File: src/rtl/rgb_pwm_pkg.sv
// Shared constants, types and helpers for the RGB PWM controller.
package rgb_pwm_pkg;

  localparam int PWM_W = 8;

  localparam logic [2:0] ADDR_CTRL   = 3'd0;
  localparam logic [2:0] ADDR_DUTY0  = 3'd1;
  localparam logic [2:0] ADDR_DUTY1  = 3'd2;
  localparam logic [2:0] ADDR_DUTY2  = 3'd3;
  localparam logic [2:0] ADDR_PRESC  = 3'd4;
  localparam logic [2:0] ADDR_RATE   = 3'd5;
  localparam logic [2:0] ADDR_STATUS = 3'd6;

  localparam int CTRL_EN      = 0;
  localparam int CTRL_BREATHE = 1;

  // Direction of the breathing envelope; this is the envelope's whole
  // state machine and is visible to software through STATUS bit 8.
  typedef enum logic {
    DIR_UP   = 1'b0,
    DIR_DOWN = 1'b1
  } breathe_dir_e;

  // Scale a duty by the envelope level: 8x8 product, keep the top byte.
  function automatic logic [PWM_W-1:0] scale_duty(input logic [PWM_W-1:0] duty,
                                                  input logic [PWM_W-1:0] level);
    logic [2*PWM_W-1:0] prod;
    prod = duty * level;
    return prod[2*PWM_W-1:PWM_W];
  endfunction

endpackage

File: src/rtl/rgb_pwm_ctrl_if.sv
// Peripheral bus seen by the RGB PWM controller.
// Handshake: an access happens on every clk edge where cs is high; cs & we
// is a write of din to register addr, cs & !we is a read whose data appears
// on dout one cycle later and is held until the next read. There is no
// wait state and no back-pressure.
interface rgb_pwm_ctrl_if;
  logic        cs;
  logic        we;
  logic [2:0]  addr;
  logic [31:0] din;
  logic [31:0] dout;

  modport master (output cs, output we, output addr, output din, input dout);
  modport slave  (input cs, input we, input addr, input din, output dout);
endinterface

File: src/rtl/rgb_pwm_chan.sv
// One PWM channel: period-boundary duty shadow, optional envelope scaling
// and the registered compare that drives the LED driver input.
module rgb_pwm_chan
  import rgb_pwm_pkg::*;
(
  input  logic             clk,
  input  logic             reset_n,
  input  logic             i_en,
  input  logic             i_load,
  input  logic             i_breathe,
  input  logic [PWM_W-1:0] i_duty,
  input  logic [PWM_W-1:0] i_level,
  input  logic [PWM_W-1:0] i_cnt,
  output logic             o_pwm
);

  logic [PWM_W-1:0] r_shadow;
  logic             r_pwm;
  logic [PWM_W-1:0] w_eff;

  assign w_eff = i_breathe ? scale_duty(r_shadow, i_level) : r_shadow;
  assign o_pwm = r_pwm;

  // Shadow the duty at period boundaries and register the compare result.
  always_ff @(posedge clk or negedge reset_n) begin
    if (!reset_n) begin
      r_shadow <= '0;
      r_pwm    <= 1'b0;
    end else begin
      if (i_load) begin
        r_shadow <= i_duty;
      end
      r_pwm <= i_en & (i_cnt < w_eff);
    end
  end

endmodule

File: src/rtl/rgb_pwm_ctrl.sv
// Memory-mapped 3-channel PWM controller for the RGB LED driver, with a
// tick prescaler, glitch-free duty updates and a triangular breathing
// envelope.
module rgb_pwm_ctrl
  import rgb_pwm_pkg::*;
#(
  parameter int PRESC_W = 16,
  parameter int RATE_W  = 8
) (
  input  logic                 clk,
  input  logic                 reset_n,
  rgb_pwm_ctrl_if.slave        bus,
  output logic [2:0]           pwm_o,
  output logic                 period_strobe
);

  logic               r_en;
  logic               r_breathe;
  logic [PWM_W-1:0]   r_duty [3];
  logic [PRESC_W-1:0] r_presc;
  logic [RATE_W-1:0]  r_rate;
  logic [31:0]        r_dout;

  logic [PRESC_W-1:0] r_pcnt;
  logic [PWM_W-1:0]   r_cnt;
  logic [RATE_W-1:0]  r_rcnt;
  logic [PWM_W-1:0]   r_level;
  breathe_dir_e       r_dir;
  logic               r_strobe;

  logic               w_tick;
  logic               w_wrap;
  logic               w_step;
  logic               w_shadow_load;
  logic [31:0]        w_rdata;
  logic [2:0]         w_pwm;

  // Counters only run while enabled, so tick is gated by en.
  assign w_tick        = r_en & (r_pcnt == r_presc);
  assign w_wrap        = w_tick & (r_cnt == {PWM_W{1'b1}});
  assign w_step        = w_wrap & r_breathe & (r_rcnt == r_rate);
  assign w_shadow_load = w_wrap | ~r_en;

  // Register writes.
  always_ff @(posedge clk or negedge reset_n) begin
    if (!reset_n) begin
      r_en      <= 1'b0;
      r_breathe <= 1'b0;
      r_duty[0] <= '0;
      r_duty[1] <= '0;
      r_duty[2] <= '0;
      r_presc   <= '0;
      r_rate    <= '0;
    end else if (bus.cs && bus.we) begin
      case (bus.addr)
        ADDR_CTRL: begin
          r_en      <= bus.din[CTRL_EN];
          r_breathe <= bus.din[CTRL_BREATHE];
        end
        ADDR_DUTY0: r_duty[0] <= bus.din[PWM_W-1:0];
        ADDR_DUTY1: r_duty[1] <= bus.din[PWM_W-1:0];
        ADDR_DUTY2: r_duty[2] <= bus.din[PWM_W-1:0];
        ADDR_PRESC: r_presc   <= bus.din[PRESC_W-1:0];
        ADDR_RATE:  r_rate    <= bus.din[RATE_W-1:0];
        default: ;
      endcase
    end
  end

  // Read data mux; unused bits and the reserved address read as zero.
  always_comb begin
    w_rdata = '0;
    case (bus.addr)
      ADDR_CTRL: begin
        w_rdata[CTRL_EN]      = r_en;
        w_rdata[CTRL_BREATHE] = r_breathe;
      end
      ADDR_DUTY0:  w_rdata[PWM_W-1:0]   = r_duty[0];
      ADDR_DUTY1:  w_rdata[PWM_W-1:0]   = r_duty[1];
      ADDR_DUTY2:  w_rdata[PWM_W-1:0]   = r_duty[2];
      ADDR_PRESC:  w_rdata[PRESC_W-1:0] = r_presc;
      ADDR_RATE:   w_rdata[RATE_W-1:0]  = r_rate;
      ADDR_STATUS: begin
        w_rdata[PWM_W-1:0] = r_level;
        w_rdata[PWM_W]     = (r_dir == DIR_DOWN);
      end
      default: ;
    endcase
  end

  // Registered read port: capture on a read, hold otherwise.
  always_ff @(posedge clk or negedge reset_n) begin
    if (!reset_n) begin
      r_dout <= '0;
    end else if (bus.cs && !bus.we) begin
      r_dout <= w_rdata;
    end
  end

  // Prescaler, PWM counter and breathing-rate counter. A PRESC written
  // below the running pcnt lets pcnt roll over at its width before ticking.
  always_ff @(posedge clk or negedge reset_n) begin
    if (!reset_n) begin
      r_pcnt   <= '0;
      r_cnt    <= '0;
      r_rcnt   <= '0;
      r_strobe <= 1'b0;
    end else begin
      r_strobe <= w_wrap;
      if (!r_en) begin
        r_pcnt <= '0;
        r_cnt  <= '0;
        r_rcnt <= '0;
      end else begin
        r_pcnt <= w_tick ? '0 : r_pcnt + 1'b1;
        if (w_tick) begin
          r_cnt <= r_cnt + 1'b1;
        end
        if (w_wrap && r_breathe) begin
          r_rcnt <= (r_rcnt == r_rate) ? '0 : r_rcnt + 1'b1;
        end
      end
    end
  end

  // Triangular envelope: the turn-around step flips direction instead of
  // moving the level, giving 512 steps per full cycle.
  always_ff @(posedge clk or negedge reset_n) begin
    if (!reset_n) begin
      r_level <= '0;
      r_dir   <= DIR_UP;
    end else if (w_step) begin
      if (r_dir == DIR_UP) begin
        if (r_level == {PWM_W{1'b1}}) r_dir <= DIR_DOWN;
        else                          r_level <= r_level + 1'b1;
      end else begin
        if (r_level == '0) r_dir <= DIR_UP;
        else               r_level <= r_level - 1'b1;
      end
    end
  end

  for (genvar g = 0; g < 3; g++) begin : g_chan
    rgb_pwm_chan u_chan (
      .clk       (clk),
      .reset_n   (reset_n),
      .i_en      (r_en),
      .i_load    (w_shadow_load),
      .i_breathe (r_breathe),
      .i_duty    (r_duty[g]),
      .i_level   (r_level),
      .i_cnt     (r_cnt),
      .o_pwm     (w_pwm[g])
    );
  end

  assign pwm_o         = w_pwm;
  assign period_strobe = r_strobe;
  assign bus.dout      = r_dout;

endmodule

File: src/flat_wrapper.sv
// flat-port wrapper written by rule: the top's interface ports become plain ports
module rgb_pwm_ctrl_flat import rgb_pwm_pkg::*;
#(
  parameter int PRESC_W = 16,
  parameter int RATE_W  = 8
)
  (clk, reset_n, pwm_o, period_strobe, bus_cs, bus_we, bus_addr, bus_din, bus_dout);
  rgb_pwm_ctrl_if bus_i ();
  input  logic clk;
  input  logic reset_n;
  output logic [2:0] pwm_o;
  output logic period_strobe;
  input wire logic [$bits(bus_i.cs)-1:0] bus_cs;
  input wire logic [$bits(bus_i.we)-1:0] bus_we;
  input wire logic [$bits(bus_i.addr)-1:0] bus_addr;
  input wire logic [$bits(bus_i.din)-1:0] bus_din;
  output wire logic [$bits(bus_i.dout)-1:0] bus_dout;
  assign bus_i.cs = bus_cs;
  assign bus_i.we = bus_we;
  assign bus_i.addr = bus_addr;
  assign bus_i.din = bus_din;
  assign bus_dout = bus_i.dout;
  rgb_pwm_ctrl #(.PRESC_W(PRESC_W), .RATE_W(RATE_W)) u_core (.clk(clk), .reset_n(reset_n), .bus(bus_i), .pwm_o(pwm_o), .period_strobe(period_strobe));
endmodule
File: config.mk
export PLATFORM = asap7
export DESIGN_NAME = rgb_pwm_ctrl_flat
export DESIGN_NICKNAME = d
export VERILOG_FILES = /design/src/rtl/rgb_pwm_pkg.sv /design/src/rtl/rgb_pwm_ctrl_if.sv /design/src/rtl/rgb_pwm_chan.sv /design/src/rtl/rgb_pwm_ctrl.sv /design/src/flat_wrapper.sv
export SDC_FILE = /design/constraint.sdc
export NUM_CORES = 1
export LEC_CHECK = 0
export BUFFER_PORTS_ARGS = -buffer_cell BUFx2_ASAP7_75t_R
export CAP_MARGIN = 5
export CORE_UTILIZATION = 60
export CORNER = TC
export CTS_CLUSTER_SIZE = 12
export DETAILED_ROUTE_END_ITERATION = 8
export HOLD_SLACK_MARGIN = 2.0
export MAX_ROUTING_LAYER = M5
export PLACE_DENSITY = 0.82
export SLEW_MARGIN = 5
export SYNTH_ARGS = -nofsm -noshare
export SYNTH_HDL_FRONTEND = slang
export SYNTH_HIERARCHICAL = 1
export SYNTH_MINIMUM_KEEP_SIZE = 0
export SYNTH_SLANG_ARGS = --single-unit
File: constraint.sdc
# times in ps, capacitances in fF
create_clock -name clk -period 1123 [get_ports clk]
set_clock_uncertainty 10 [all_clocks]
set_input_delay 224.6 -clock clk [delete_from_list [all_inputs] [get_ports clk]]
set_output_delay 224.6 -clock clk [all_outputs]
set_load 5 [all_outputs]
# ---- Word level (Yosys, flattened, before mapping)
# Cells that the tools add are included.
dict set report word_totals {
  output_inout_bits 36
  regBits 135
  wordCells 87
  input_bits 39
}
dict set report op_classes {
  n_bitwise 9
  n_eq_ne 14
  n_reduce_logical 13
  multipliers 3
  mux 20
  addsub 5
  order_cmp 3
}
# op count
set ops {}
lappend ops {{2-to-1 mux 8 bit} 11}
lappend ops {{multiplier 8 x 8 -> 16 bit} 3}
lappend ops {{one-hot mux 6 bit (6 select lines)} 1}
lappend ops {{2-to-1 mux 16 bit} 2}
lappend ops {{adder 8 x 1 -> 8 bit, second input constant} 3}
lappend ops {{less-than comparator 8 bit} 3}
lappend ops {{adder 16 x 1 -> 16 bit, second input constant} 1}
lappend ops {{equality test 16 bit} 1}
lappend ops {{equality test 8 bit, second input constant} 2}
lappend ops {{one-hot mux 2 bit (7 select lines)} 1}
lappend ops {{AND reduction 2 bit} 6}
lappend ops {{equality test 3 bit, second input constant} 3}
lappend ops {{equality test 8 bit} 1}
lappend ops {{logical NOT 8 bit} 1}
lappend ops {{subtractor 8 x 1 -> 8 bit, second input constant} 1}
lappend ops {{bitwise AND 1 bit} 7}
lappend ops {{2-to-1 mux 7 bit} 1}
lappend ops {{equality test 3 x 2 -> 1 bit, second input constant} 2}
lappend ops {{inequality test 2 bit, second input constant} 3}
lappend ops {{equality test 3 x 1 -> 1 bit, second input constant} 1}
lappend ops {{logical AND 1 bit} 3}
lappend ops {{logical NOT 3 bit} 1}
lappend ops {{2-to-1 mux 1 bit} 3}
lappend ops {{AND reduction 3 bit} 1}
lappend ops {{other kinds (5)} 5}

# ---- Depth between registers and ports, before layout
# Gate-level depths: netlist of run 1.
dict set report depth {
  word_depth 6
  ltp_mapped 23
  mapped_depth_nobuf 21
}

# ---- Hierarchy
# The synthesis of run 1 kept the hierarchy.
# mod n_inst cells_per_inst area_each_um2
set modules_own_cells {}
lappend modules_own_cells {rgb_pwm_ctrl 1 631 89.463}
lappend modules_own_cells {{rgb_pwm_chan at u_core.g_chan[0].u_chan ...} 2 380 42.865}
lappend modules_own_cells {{rgb_pwm_chan at u_core.g_chan[2].u_chan} 1 357 40.008}

# ---- Worst setup path before layout of run 1
# Ideal clock, no wire load.
dict set report synth_timing {
  path_type {register -> register}
  from {register u_core.r_level[4]}
  to {register u_core.g_chan[2].u_chan.r_pwm}
  path_buffers 0
  path_slack_ps 296.7
  arrival_time_ps 794.1
  path_stages_with_launch 22
  setup_ps 22.2
  required_ps 1090.8
  cell_sequence {DFFASRHQNx1 -> INVx1 -> AND2x2 -> FAx1 -> INVx1 -> FAx1 -> INVx1 -> FAx1 -> INVx1 -> FAx1 -> OR2x2 -> AND3x1 -> AO21x1 -> MAJx2 -> INVx1 -> OA211x2 -> OA211x2 -> OR3x1 -> NAND2x1 -> AO32x2 -> OR4x1 -> AND5x2}
}
dict set report synth_via {
  elab_chain_cells 4
}
# item line_no
set synth_lines {}
lappend synth_lines {{from (decl)} rgb_pwm_ctrl.sv:27} ;# logic [PWM_W-1:0] r_level;
lappend synth_lines {{from (signal assigned)} rgb_pwm_ctrl.sv:135} ;# else r_level <= r_level + 1'b1;
lappend synth_lines {{from (signal assigned)} rgb_pwm_ctrl.sv:138} ;# else r_level <= r_level - 1'b1;
lappend synth_lines {{multiplier 8 x 8 -> 16 bit} rgb_pwm_pkg.sv:28} ;# prod = duty * level;
lappend synth_lines {{2-to-1 mux 8 bit} rgb_pwm_chan.sv:21} ;# assign w_eff = i_breathe ? scale_duty(r_shadow, i_level) : r_shadow;
lappend synth_lines {{less-than comparator 8 bit} rgb_pwm_chan.sv:33} ;# r_pwm <= i_en & (i_cnt < w_eff);
lappend synth_lines {{bitwise AND 1 bit} rgb_pwm_chan.sv:33}
lappend synth_lines {{to (signal assigned)} rgb_pwm_chan.sv:33}
lappend synth_lines {{to (decl)} rgb_pwm_chan.sv:18} ;# logic r_pwm;
# Every way passes these cells.
# A chain may end at the register's enable or synchronous reset.

# ---- Final worst setup path of run 1
dict set report layout_timing {
  from {register u_core.r_level[6]}
  to {register u_core.g_chan[2].u_chan.r_pwm}
}
# The elaborated chain is that of the path after synthesis.

==> results of run 1 <==
[power by group through the flow]
stage / registers (mW) / logic, mW / clock network, mW
4_1_cts: 0.200 / 0.173 / 0.134
6_report: 0.201 / 0.174 / 0.134
3_3_place_gp: 0.202 / 0.170 / 0
3_5_place_dp: 0.203 / 0.172 / 0
2_1_floorplan: 0.188 / 0.157 / 0
5_1_grt: 0.203 / 0.182 / 0.139
[logic make-up after synthesis]
group / after synthesis / share of synthesized area [%]
flops: 135 / 23.8
fa+ha+maj: 131 / 11.2
compound gates: 344 / 19.2
buf+inv: 361 / 9.09
other cells: 5 / 0.102
xor+xnor: 112 / 8.41
simple gates: 660 / 28.3
[how the worst max path moves through the flow]
stage	from	end	slack, ps	cells past startpoint
2_1_floorplan	u_core/r_level[4]	u_core/g_chan[2].u_chan/o_pwm	297	21
3_3_place_gp	u_core/r_level[4]	u_core/g_chan[2].u_chan/o_pwm	211	21
3_5_place_dp	u_core/r_level[6]	u_core/g_chan[2].u_chan/o_pwm	208	21
4_1_cts	u_core/r_level[4]	u_core/g_chan[2].u_chan/o_pwm	205	21
5_1_grt	u_core/r_level[4]	u_core/g_chan[2].u_chan/o_pwm	164	21
6_report	u_core/r_level[6]	u_core/g_chan[2].u_chan/o_pwm	201	21
[metal layers]
metal | part of all wire [%] | GRT usage, % | vias to the layer above | wire length [µm]
M5 | 1.7 | 1.56 | 0 | 70
M1 | - | - | 5652 | -
M6 | 0 | - | 0 | 0
M3 | 54 | 25.9 | 979 | 2260
M7 | 0 | - | - | 0
M2 | 34 | 27.5 | 8685 | 1430
M4 | 11 | 1.95 | 98 | 447
[registers in the layout, summed over array words and instances, names as in the netlist]
register and count:
u_core/r_duty 24, u_core/period_strobe 1, u_core/r_level 8, u_core/r_dir 1, u_core/g_chan.u_chan/r_shadow 24, u_core/r_breathe 1, u_core/r_rcnt 8, u_core/r_en 1
u_core/r_rate 8, u_core/r_presc 16, u_core/r_pcnt 16, u_core/r_cnt 8, u_core/g_chan.u_chan/o_pwm 3, u_core/bus.dout 16
[worst register-to-register path, delay by kind of cell, from the launching register on]
kind | cells | stage delay (ps)
and+or+nand+nor | 7 | 247
adders and majority gates | 5 | 238
buffers and inverters | 5 | 179
AOI/OAI and AO/OA | 4 | 150
DFF | 1 | 78
[metrics by stage]
step | power (mW) | hold slack (ps)
2_1_floorplan | 0.345 | 44.8
3_3_place_gp | 0.372 | 46.2
3_5_place_dp | 0.375 | 46.9
4_1_cts | 0.507 | 46.5
5_1_grt | 0.524 | 47.7
6_report | 0.509 | 46.2
[area by class of cell]
| class | instances | area share [%] |
|---|---|---|
| Clock buffer | 19 | 1.59 |
| Tie cell | 151 | 2.91 |
| Multi-Input combinational cell | 1247 | 63.5 |
| Clock inverter | 13 | 0.616 |
| Inverter | 275 | 5.46 |
| Sequential cell | 135 | 22.5 |
| Timing Repair Buffer | 49 | 1.63 |
| Tap cell | 138 | 1.77 |
[placed cells by master (no fill, tap or decap), types with 17 or more instances in the layout]
cell type	count
OR3x1	66
OA211x2	42
INVx1	261
OAI21x1	27
NOR2x1	118
AOI21x1	28
AO21x1	112
MAJx2	37
AND3x1	44
AO211x2	19
FAx1	94
XOR2x2	30
BUFx2	42
AND2x2	203
OR4x1	36
DFFASRHQNx1	135
TIEHIx1	135
OR2x2	44
NAND2x1	79
XNOR2x2	72
AND4x1	17
OA21x2	47
==> impl_metrics.json, run 1 <==
{
  "core_um2": 352,
  "setup_violations": 0,
  "post_synth_num_cell_types": 52,
  "grt_pass1_vias": 14195,
  "power_density_nw_per_um2": 2240,
  "clk_path_buf_depth": 2,
  "drive_gt1_share_pct": 33.3,
  "netlist.area_leader.share_pct": 23.8,
  "cts_buffers": 17,
  "holdBufCountCts": 0,
  "routed_wl_um": 4200,
  "dp_hpwl_um": 3310,
  "fin_crit_sh_pct": 82.1,
  "reg2reg_to": "u_core/g_chan[2].u_chan/o_pwm",
  "crit_family": "simple AND/OR/NAND/NOR gates",
  "ys_top_cells_by_count": "INVx1 (261), AND2x2 (203), DFFASRHQNx1 (135), NOR2x1 (118), AO21x1 (112)",
  "final.fill_count": 1737,
  "drtIter0Drc": 362,
  "synth.most_common_cell": "INVx1",
  "rsz0062_at_grt": "no",
  "cts_resized": 0,
  "dpl.cell_count": 1995,
  "reg2regPathDepth": 21,
  "slew_headroom_pct": 15.1,
  "startpoint_type": "flop",
  "globalRouteOverflowTotal": 0,
  "drtPass1Iterations": 4,
  "routedWlPerCell_um": 2.07,
  "start_util_pct": 61.1,
  "die_area_um2": 438,
  "globalplace.congestion": 0.637,
  "h-tree-depth": 4,
  "async_flop_share_pct": 100,
  "tns_ps": 0,
  "synthCells": 1748,
  "area_growth_pct": 5.56,
  "final_util_pct": 64.5,
  "clkLatencyLatePin_ps": 87,
  "multi_input_area_um2": 144,
  "yosys-top-cells-area": "DFFASRHQNx1 (24%), FAx1 (8.9%), AND2x2 (8.3%)",
  "avgSynthCellArea_um2": 0.123,
  "worstReg2RegStart": "u_core/r_level[6]",
  "p_clk_share_pct": 26.4,
  "worst-slew-pin-transition_ps": 272,
  "yosysWarnings": 36,
  "p_switching_mw": 0.209,
  "synthFlopType": "DFFASRHQNx1",
  "synth_seq_cells": 135,
  "hold_violations": 0,
  "num_antenna_cells": 0,
  "vdd_drop_max_mv": 1.29,
  "drc": 0,
  "rrSetupSlack_ps": 201,
  "die_w_um": 20.9,
  "fin_crit_ps": 922,
  "cts-root-buf": "BUFx4",
  "cts_tree": "done",
  "worstPathArrival_ps": 974,
  "grt_pass1_wl_um": 6790,
  "grt_usage_pct": 15.3,
  "placed_area_um2": 222,
  "vias": 15414,
  "critPathMaxFanout": 28,
  "grt_start_max_net_pins": 74,
  "cts.reportedPaths.clkPinSlew_ps": 16,
  "nets": 2009,
  "path_cells": "INVx1 > AND2x2 > FAx1 > INVx1 > FAx1 > INVx1 > FAx1 > INVx1 > FAx1 > OR2x2 > AND3x1 > AO21x1 > MAJx2 > INVx1 > OA211x2 > OA211x2 > OR3x1 > NAND3x1 > AO32x2 > OR4x1 > AND5x2",
  "cp_slowest_stage_delay_ps": 109,
  "post_drt_via_cell_ratio": 7.60,
  "crit_path_end_kind": "flop",
  "fin_cells": 2027,
  "hold_path_depth": 1,
  "row_count": 69,
  "fmax_mhz": 1080,
  "required_ps": 1176,
  "power.leakage_nw": 201,
  "io_pins": 75,
  "share_comb_of_total_power_pct": 34.2,
  "design_area_um2": 227,
  "holdPathEnd": "u_core/bus.dout[12]",
  "worstSetupPathType": "flop to flop",
  "crit_path_top_delay_cell": "INVx1",
  "clock_sinks": 135,
  "min_from": "u_core/bus.dout[12]",
  "cts_setup_buffers": 0,
  "worst_path_most_repeated_cell": "INVx1",
  "status": "complete, no violations",
  "yosysSeqAreaShare_pct": 23.8,
  "pre_cts_ws_ps": 208,
  "worst_slack_ps": 201,
  "regArea_um2": 51.2,
  "die_h_um": 20.9,
  "yosysTopAreaCell": "DFFASRHQNx1",
  "ant_nets": 0,
  "drv_slew": 0,
  "hold_class": "flop to flop",
  "p_sw_share_pct": 41.0,
  "port-buffer-count": 42,
  "netlist_area_um2": 215,
  "p_int_mw": 0.300,
  "drv_cap": 0,
  "critPathBufInv": 5,
  "p_seq_share_pct": 39.5
}
No activity file was read; power rests on OpenSTA's default activity.
==> run 2, diff against run 1 <==
==> constraint.sdc (replaced) <==
# times in ps, capacitances in fF
create_clock -name clk -period 880 [get_ports clk]
set_clock_uncertainty 10 [all_clocks]
set_input_delay 176 -clock clk [delete_from_list [all_inputs] [get_ports clk]]
set_output_delay 176 -clock clk [all_outputs]
set_load 5 [all_outputs]
==> run 2 against run 1 <==
Net effect:
- global-route usage up 0.49 points
- non-clock buffer count up 17
- sequential power up 27%
- routed wire length up 3.0%
- register-to-register slack worse by 180 ps
- setup slack worse by 180 ps
- core utilization up 0.59 points
- clock power up 35%
- critical path type unchanged
- largest power group unchanged
- highest routed layer unchanged
==> impl_metrics.json, run 2 (synthesis results as in run 1) <==
{
  "drtPass1Iterations": 4,
  "area_growth_pct": 6.53,
  "clkLatencyLatePin_ps": 88,
  "fin_crit_sh_pct": 97.5,
  "nets": 2026,
  "drive_gt1_share_pct": 33.9,
  "p_seq_share_pct": 38.6,
  "final_util_pct": 65.1,
  "core_um2": 352,
  "p_sw_share_pct": 40.6,
  "vias": 15616,
  "globalplace.congestion": 0.630,
  "grt_pass1_wl_um": 7030,
  "routedLengthm2_um": 1440,
  "p_switching_mw": 0.268,
  "port-buffer-count": 42,
  "fin_crit_ps": 858,
  "die_w_um": 20.9,
  "power.leakage_nw": 205,
  "drv_cap": 0,
  "pre_cts_ws_ps": 32.3,
  "worstReg2RegStart": "u_core/r_level[3]",
  "hold_class": "flop to flop",
  "topRoutingLayerUsed": "M5",
  "wl_m4_um": 494,
  "cts_buffers": 17,
  "die_h_um": 20.9,
  "status": "complete, no violations",
  "power.total_mw": 0.660,
  "holdBufCountCts": 0,
  "routedWlPerCell_um": 2.12,
  "rsz0062_at_grt": "no",
  "min_from": "u_core/bus.dout[10]",
  "cp-startpoint": "u_core/r_level[3]",
  "cts-root-buf": "BUFx4",
  "dpl.cell_count": 2012,
  "cts_setup_buffers": 0,
  "fin_cells": 2043,
  "share_comb_of_total_power_pct": 34.0,
  "worstPathArrival_ps": 915,
  "cts_resized": 0,
  "worstSetupPathType": "flop to flop",
  "reg.largest.list": "u_core/g_chan.u_chan/r_shadow (24), u_core/r_duty (24)",
  "clock_sinks": 135,
  "clk_path_buf_depth": 2,
  "die_area_um2": 438,
  "routed_wl_um": 4330,
  "ant_nets": 0,
  "final_cell_mix": "INVx1 (261), AND2x2 (203), DFFASRHQNx1 (135), TIEHIx1 (135), NOR2x1 (118)",
  "start_util_pct": 61.1,
  "vdd_drop_max_mv": 1.64,
  "cts_tree": "done",
  "hold_violations": 0,
  "required_ps": 938,
  "drv_slew": 0,
  "globalRouteOverflowTotal": 0,
  "fmax_mhz": 1170,
  "slew_headroom_pct": 14.4,
  "dp_hpwl_um": 3420,
  "tns_ps": 0,
  "setup_violations": 0,
  "layout_commonest_cell": "INVx1",
  "post_drt_via_cell_ratio": 7.64,
  "h-tree-depth": 4,
  "worst_slack_ps": 22.4,
  "num_antenna_cells": 0,
  "cts.reportedPaths.clkPinSlew_ps": 16,
  "drc": 0,
  "power_density_nw_per_um2": 2880,
  "grt_pass1_vias": 14520,
  "dr_wl_m3_um": 2340,
  "io_pins": 75,
  "startpoint_type": "flop",
  "critPathMaxFanout": 9,
  "grt_usage_pct": 15.8,
  "crit_path_end_kind": "flop",
  "worst-slew-pin-transition_ps": 274,
  "p_clk_share_pct": 27.4,
  "row_count": 69,
  "grt_start_max_net_pins": 74,
  "p_int_mw": 0.392,
  "drtIter0Drc": 379
}
==> run 2: metal layers <==
layer	vias to the layer above	track usage, %
M6	0	-
M4	72	2.56
M1	5691	-
M3	1071	26.9
M5	0	1.48
M7	-	-
M2	8782	27.7
==> run 2: layout make-up <==
| class | count | area, µm² |
|---|---|---|
| multi-input combinational | 1247 | 144 |
| fill | 1761 | 123 |
| sequential | 135 | 51.2 |
| inverter | 275 | 12.4 |
| tie | 151 | 6.60 |
| timing repair buffer | 66 | 5.37 |
| tap | 138 | 4.02 |
| clock buffer | 20 | 3.95 |
| clock inverter | 11 | 1.49 |
==> run 2: worst paths after layout <==
kind                                                       end  slack [ps]  cells after the start
max reg2reg                      u_core/g_chan[2].u_chan/o_pwm          22                     20
min reg2reg                                u_core/bus.dout[10]          47                      1
min                                        u_core/bus.dout[10]          47                      1
min in group asynchronous                   u_core/r_presc[13]         100                      1
max in group asynchronous  u_core/g_chan[0].u_chan/r_shadow[7]         579                      2
max                              u_core/g_chan[2].u_chan/o_pwm          22                     20
==> run 2: through the flow <==
| step | area, µm² | hold slack (ps) |
|---|---|---|
| 2_1_floorplan | 222 | 44.8 |
| 3_3_place_gp | 224 | 46.2 |
| 3_5_place_dp | 224 | 47.1 |
| 4_1_cts | 229 | 46.6 |
| 5_1_grt | 229 | 48.7 |
| 6_report | 229 | 46.8 |
==> run 2: critical path, cell delays in order, from the launching register on <==
cell and delay (ps):
DFFASRHQNx1 61, INVx1 36, BUFx3 38, AND2x2 27, FAx1 43, INVx1 18
FAx1 41, INVx1 20, FAx1 50, INVx1 23, FAx1 127, MAJx2 55
OAI21x1 12, AO221x1 38, OA211x2 41, OA211x2 40, OR3x1 34, NAND2x1 21
AO32x2 40, OR4x1 22, AND5x2 39
==> run 2: power by group through the flow <==
stage	clock network [mW]	registers [mW]	logic [mW]
floorplan	0	0.239	0.200
global placement	0	0.256	0.220
detailed placement	0	0.257	0.222
CTS	0.181	0.254	0.223
global route	0.188	0.257	0.235
finish	0.181	0.255	0.225
==> run 3, diff against run 2 <==
==> constraint.sdc (replaced) <==
# times in ps, capacitances in fF
create_clock -name clk -period 880 [get_ports clk]
set_clock_uncertainty 10 [all_clocks]
set_input_delay 44 -clock clk [delete_from_list [all_inputs] [get_ports clk]]
set_output_delay 44 -clock clk [all_outputs]
set_load 5 [all_outputs]
==> run 3 against run 2 <==
Net effect:
- register-to-register slack better by 9.7 ps
- cell area increased by 1.6%
- routed wire length rose by 1.3%
- global-route usage grew 0.17 points
- clock-buffer cell count increased by 1
- total power increased by 1.4%
- largest cell class unchanged
- combinational power about the same
- sequential share of layout area down 0.34 points
- via count up 0.33%
- die area is the same
- core utilization up 1.0 points
- highest routed layer unchanged
==> impl_metrics.json, run 3 (synthesis results as in run 1) <==
{
  "startpoint_type": "flop",
  "clock_sinks": 135,
  "row_count": 69,
  "ant_nets": 0,
  "drv_slew": 0,
  "grt_pass1_vias": 14635,
  "hold_path_depth": 3,
  "area_growth_pct": 8.18,
  "rrSetupSlack_ps": 32,
  "start_util_pct": 61.1,
  "drtIter0Drc": 411,
  "vias": 15668,
  "grt_start_max_net_pins": 63,
  "clkLatencyLatePin_ps": 88,
  "fin_cells": 2091,
  "setup_violations": 0,
  "routed_wl_um": 4390,
  "die_area_um2": 438,
  "dpl.cell_count": 2010,
  "crit_path_end_kind": "flop",
  "critPathMaxFanout": 16,
  "final.fill_count": 1744,
  "crit_path_top_delay_cell": "FAx1",
  "drtPass1Iterations": 5,
  "fmax_mhz": 1180,
  "h-tree-depth": 4,
  "power_density_nw_per_um2": 2880,
  "path_cells": "INVx1 > BUFx3 > AND2x2 > FAx1 > INVx1 > FAx1 > INVx1 > FAx1 > INVx1 > FAx1 > MAJx2 > OAI21x1 > AO221x1 > OA211x2 > OA211x2 > OR3x1 > NAND2x1 > AO32x2 > OR4x1 > AND5x2",
  "worstPathArrival_ps": 902,
  "core_um2": 352,
  "hold_violations": 0,
  "vdd_drop_max_mv": 1.57,
  "worstReg2RegStart": "u_core/r_level[3]",
  "cts_resized": 0,
  "status": "complete, no violations",
  "post_drt_via_cell_ratio": 7.49,
  "cts_tree": "done",
  "cts.reportedPaths.clkPinSlew_ps": 17,
  "final_util_pct": 66.1,
  "io_pins": 75,
  "grt_usage_pct": 16.0,
  "hold_class": "primary input to flop",
  "rsz0062_at_grt": "no",
  "globalRouteOverflowTotal": 0,
  "routedLengthm2_um": 1470,
  "die_w_um": 20.9,
  "cp_num_cells": 20,
  "nets": 2073,
  "cp_slowest_stage_delay_ps": 128,
  "grt_pass1_wl_um": 7080,
  "fin_crit_ps": 848,
  "required_ps": 934,
  "wl_m4_um": 478,
  "drc": 0,
  "final_cell_mix": "INVx1 (261), AND2x2 (203), DFFASRHQNx1 (135), TIEHIx1 (135), NOR2x1 (118)",
  "layout_commonest_cell": "INVx1",
  "clk_path_buf_depth": 2,
  "cts_buffers": 17,
  "cts-root-buf": "BUFx4",
  "cp-startpoint": "u_core/r_level[3]",
  "globalplace.congestion": 0.627,
  "num_antenna_cells": 0,
  "drive_gt1_share_pct": 35.5,
  "slew_headroom_pct": 14.9,
  "worstSetupPathType": "flop to flop",
  "tns_ps": 0,
  "reg2regPathDepth": 20,
  "min_from": "bus_cs",
  "holdPathEnd": "u_core/bus.dout[10]",
  "die_h_um": 20.9,
  "reg2reg_to": "u_core/g_chan[2].u_chan/o_pwm",
  "worst-slew-pin-transition_ps": 272,
  "dp_hpwl_um": 3410,
  "critPathBufInv": 5,
  "fin_crit_sh_pct": 96.4,
  "crit_family": "adder cells",
  "routedWlPerCell_um": 2.10,
  "drv_cap": 0,
  "port-buffer-count": 42,
  "power.leakage_nw": 209,
  "dr_wl_m3_um": 2370,
  "reg.largest.list": "u_core/g_chan.u_chan/r_shadow (24), u_core/r_duty (24)"
}
==> run 3: area by class of cell <==
class                   count  area [µm²]  share of cell area (%)
tie cells                 151        6.60                    2.84
clock buffers              21        4.13                    1.77
flip-flops and latches    135        51.2                    22.0
clock inverters            11        1.46                   0.626
well taps                 138        4.02                    1.73
repair buffers            113        8.78                    3.77
inverters                 275        12.4                    5.33
multi-input cells        1247         144                    62.0
==> run 3: metal layers <==
| layer | global-route usage [%] | part of all wire (%) | up-vias |
|---|---|---|---|
| M1 | - | - | 5782 |
| M5 | 1.49 | 1.6 | 0 |
| M4 | 2.41 | 11 | 89 |
| M7 | - | 0 | - |
| M6 | - | 0 | 0 |
| M3 | 27.2 | 54 | 1050 |
| M2 | 28.3 | 33 | 8747 |
==> run 3: where the power goes <==
part           switching [mW]  total [mW]  internal (mW)
clock                  0.0828       0.186          0.103
sequential             0.0592       0.256          0.197
combinational           0.129       0.227         0.0977
total                   0.271       0.669          0.398
==> run 3: worst max-delay path by stage <==
stage | end
after floorplan | u_core/g_chan[2].u_chan/o_pwm
after global placement | u_core/g_chan[1].u_chan/o_pwm
after detailed placement | u_core/g_chan[1].u_chan/o_pwm
after CTS | u_core/g_chan[1].u_chan/o_pwm
after global routing | u_core/g_chan[2].u_chan/o_pwm
final | u_core/g_chan[2].u_chan/o_pwm
==> run 3: timing repair <==
action | 4_1_cts | 5_1_grt
hold buffers | 47 | 1
endpoints found under the setup margin | 0 | 1
setup buffers | 0 | 1
endpoints found under the hold margin | 123 | 1
==> run 3: metrics by stage <==
| step | power (mW) | hold WS [ps] | cell area, µm² | setup slack, ps |
|---|---|---|---|---|
| floorplan | 0.440 | 12.8 | 222 | 53.7 |
| global placement | 0.473 | 46.0 | 224 | 52.6 |
| detailed placement | 0.477 | 46.8 | 224 | 35.7 |
| CTS | 0.665 | 2.63 | 233 | 35.0 |
| global route | 0.687 | 7.92 | 233 | 3.99 |
| finish | 0.669 | 10.0 | 233 | 32.1 |
==> run 3: worst min-delay path, stage by stage <==
cell	delay [ps]
BUFx2	17
AND2x2	44
OAI21x1	16
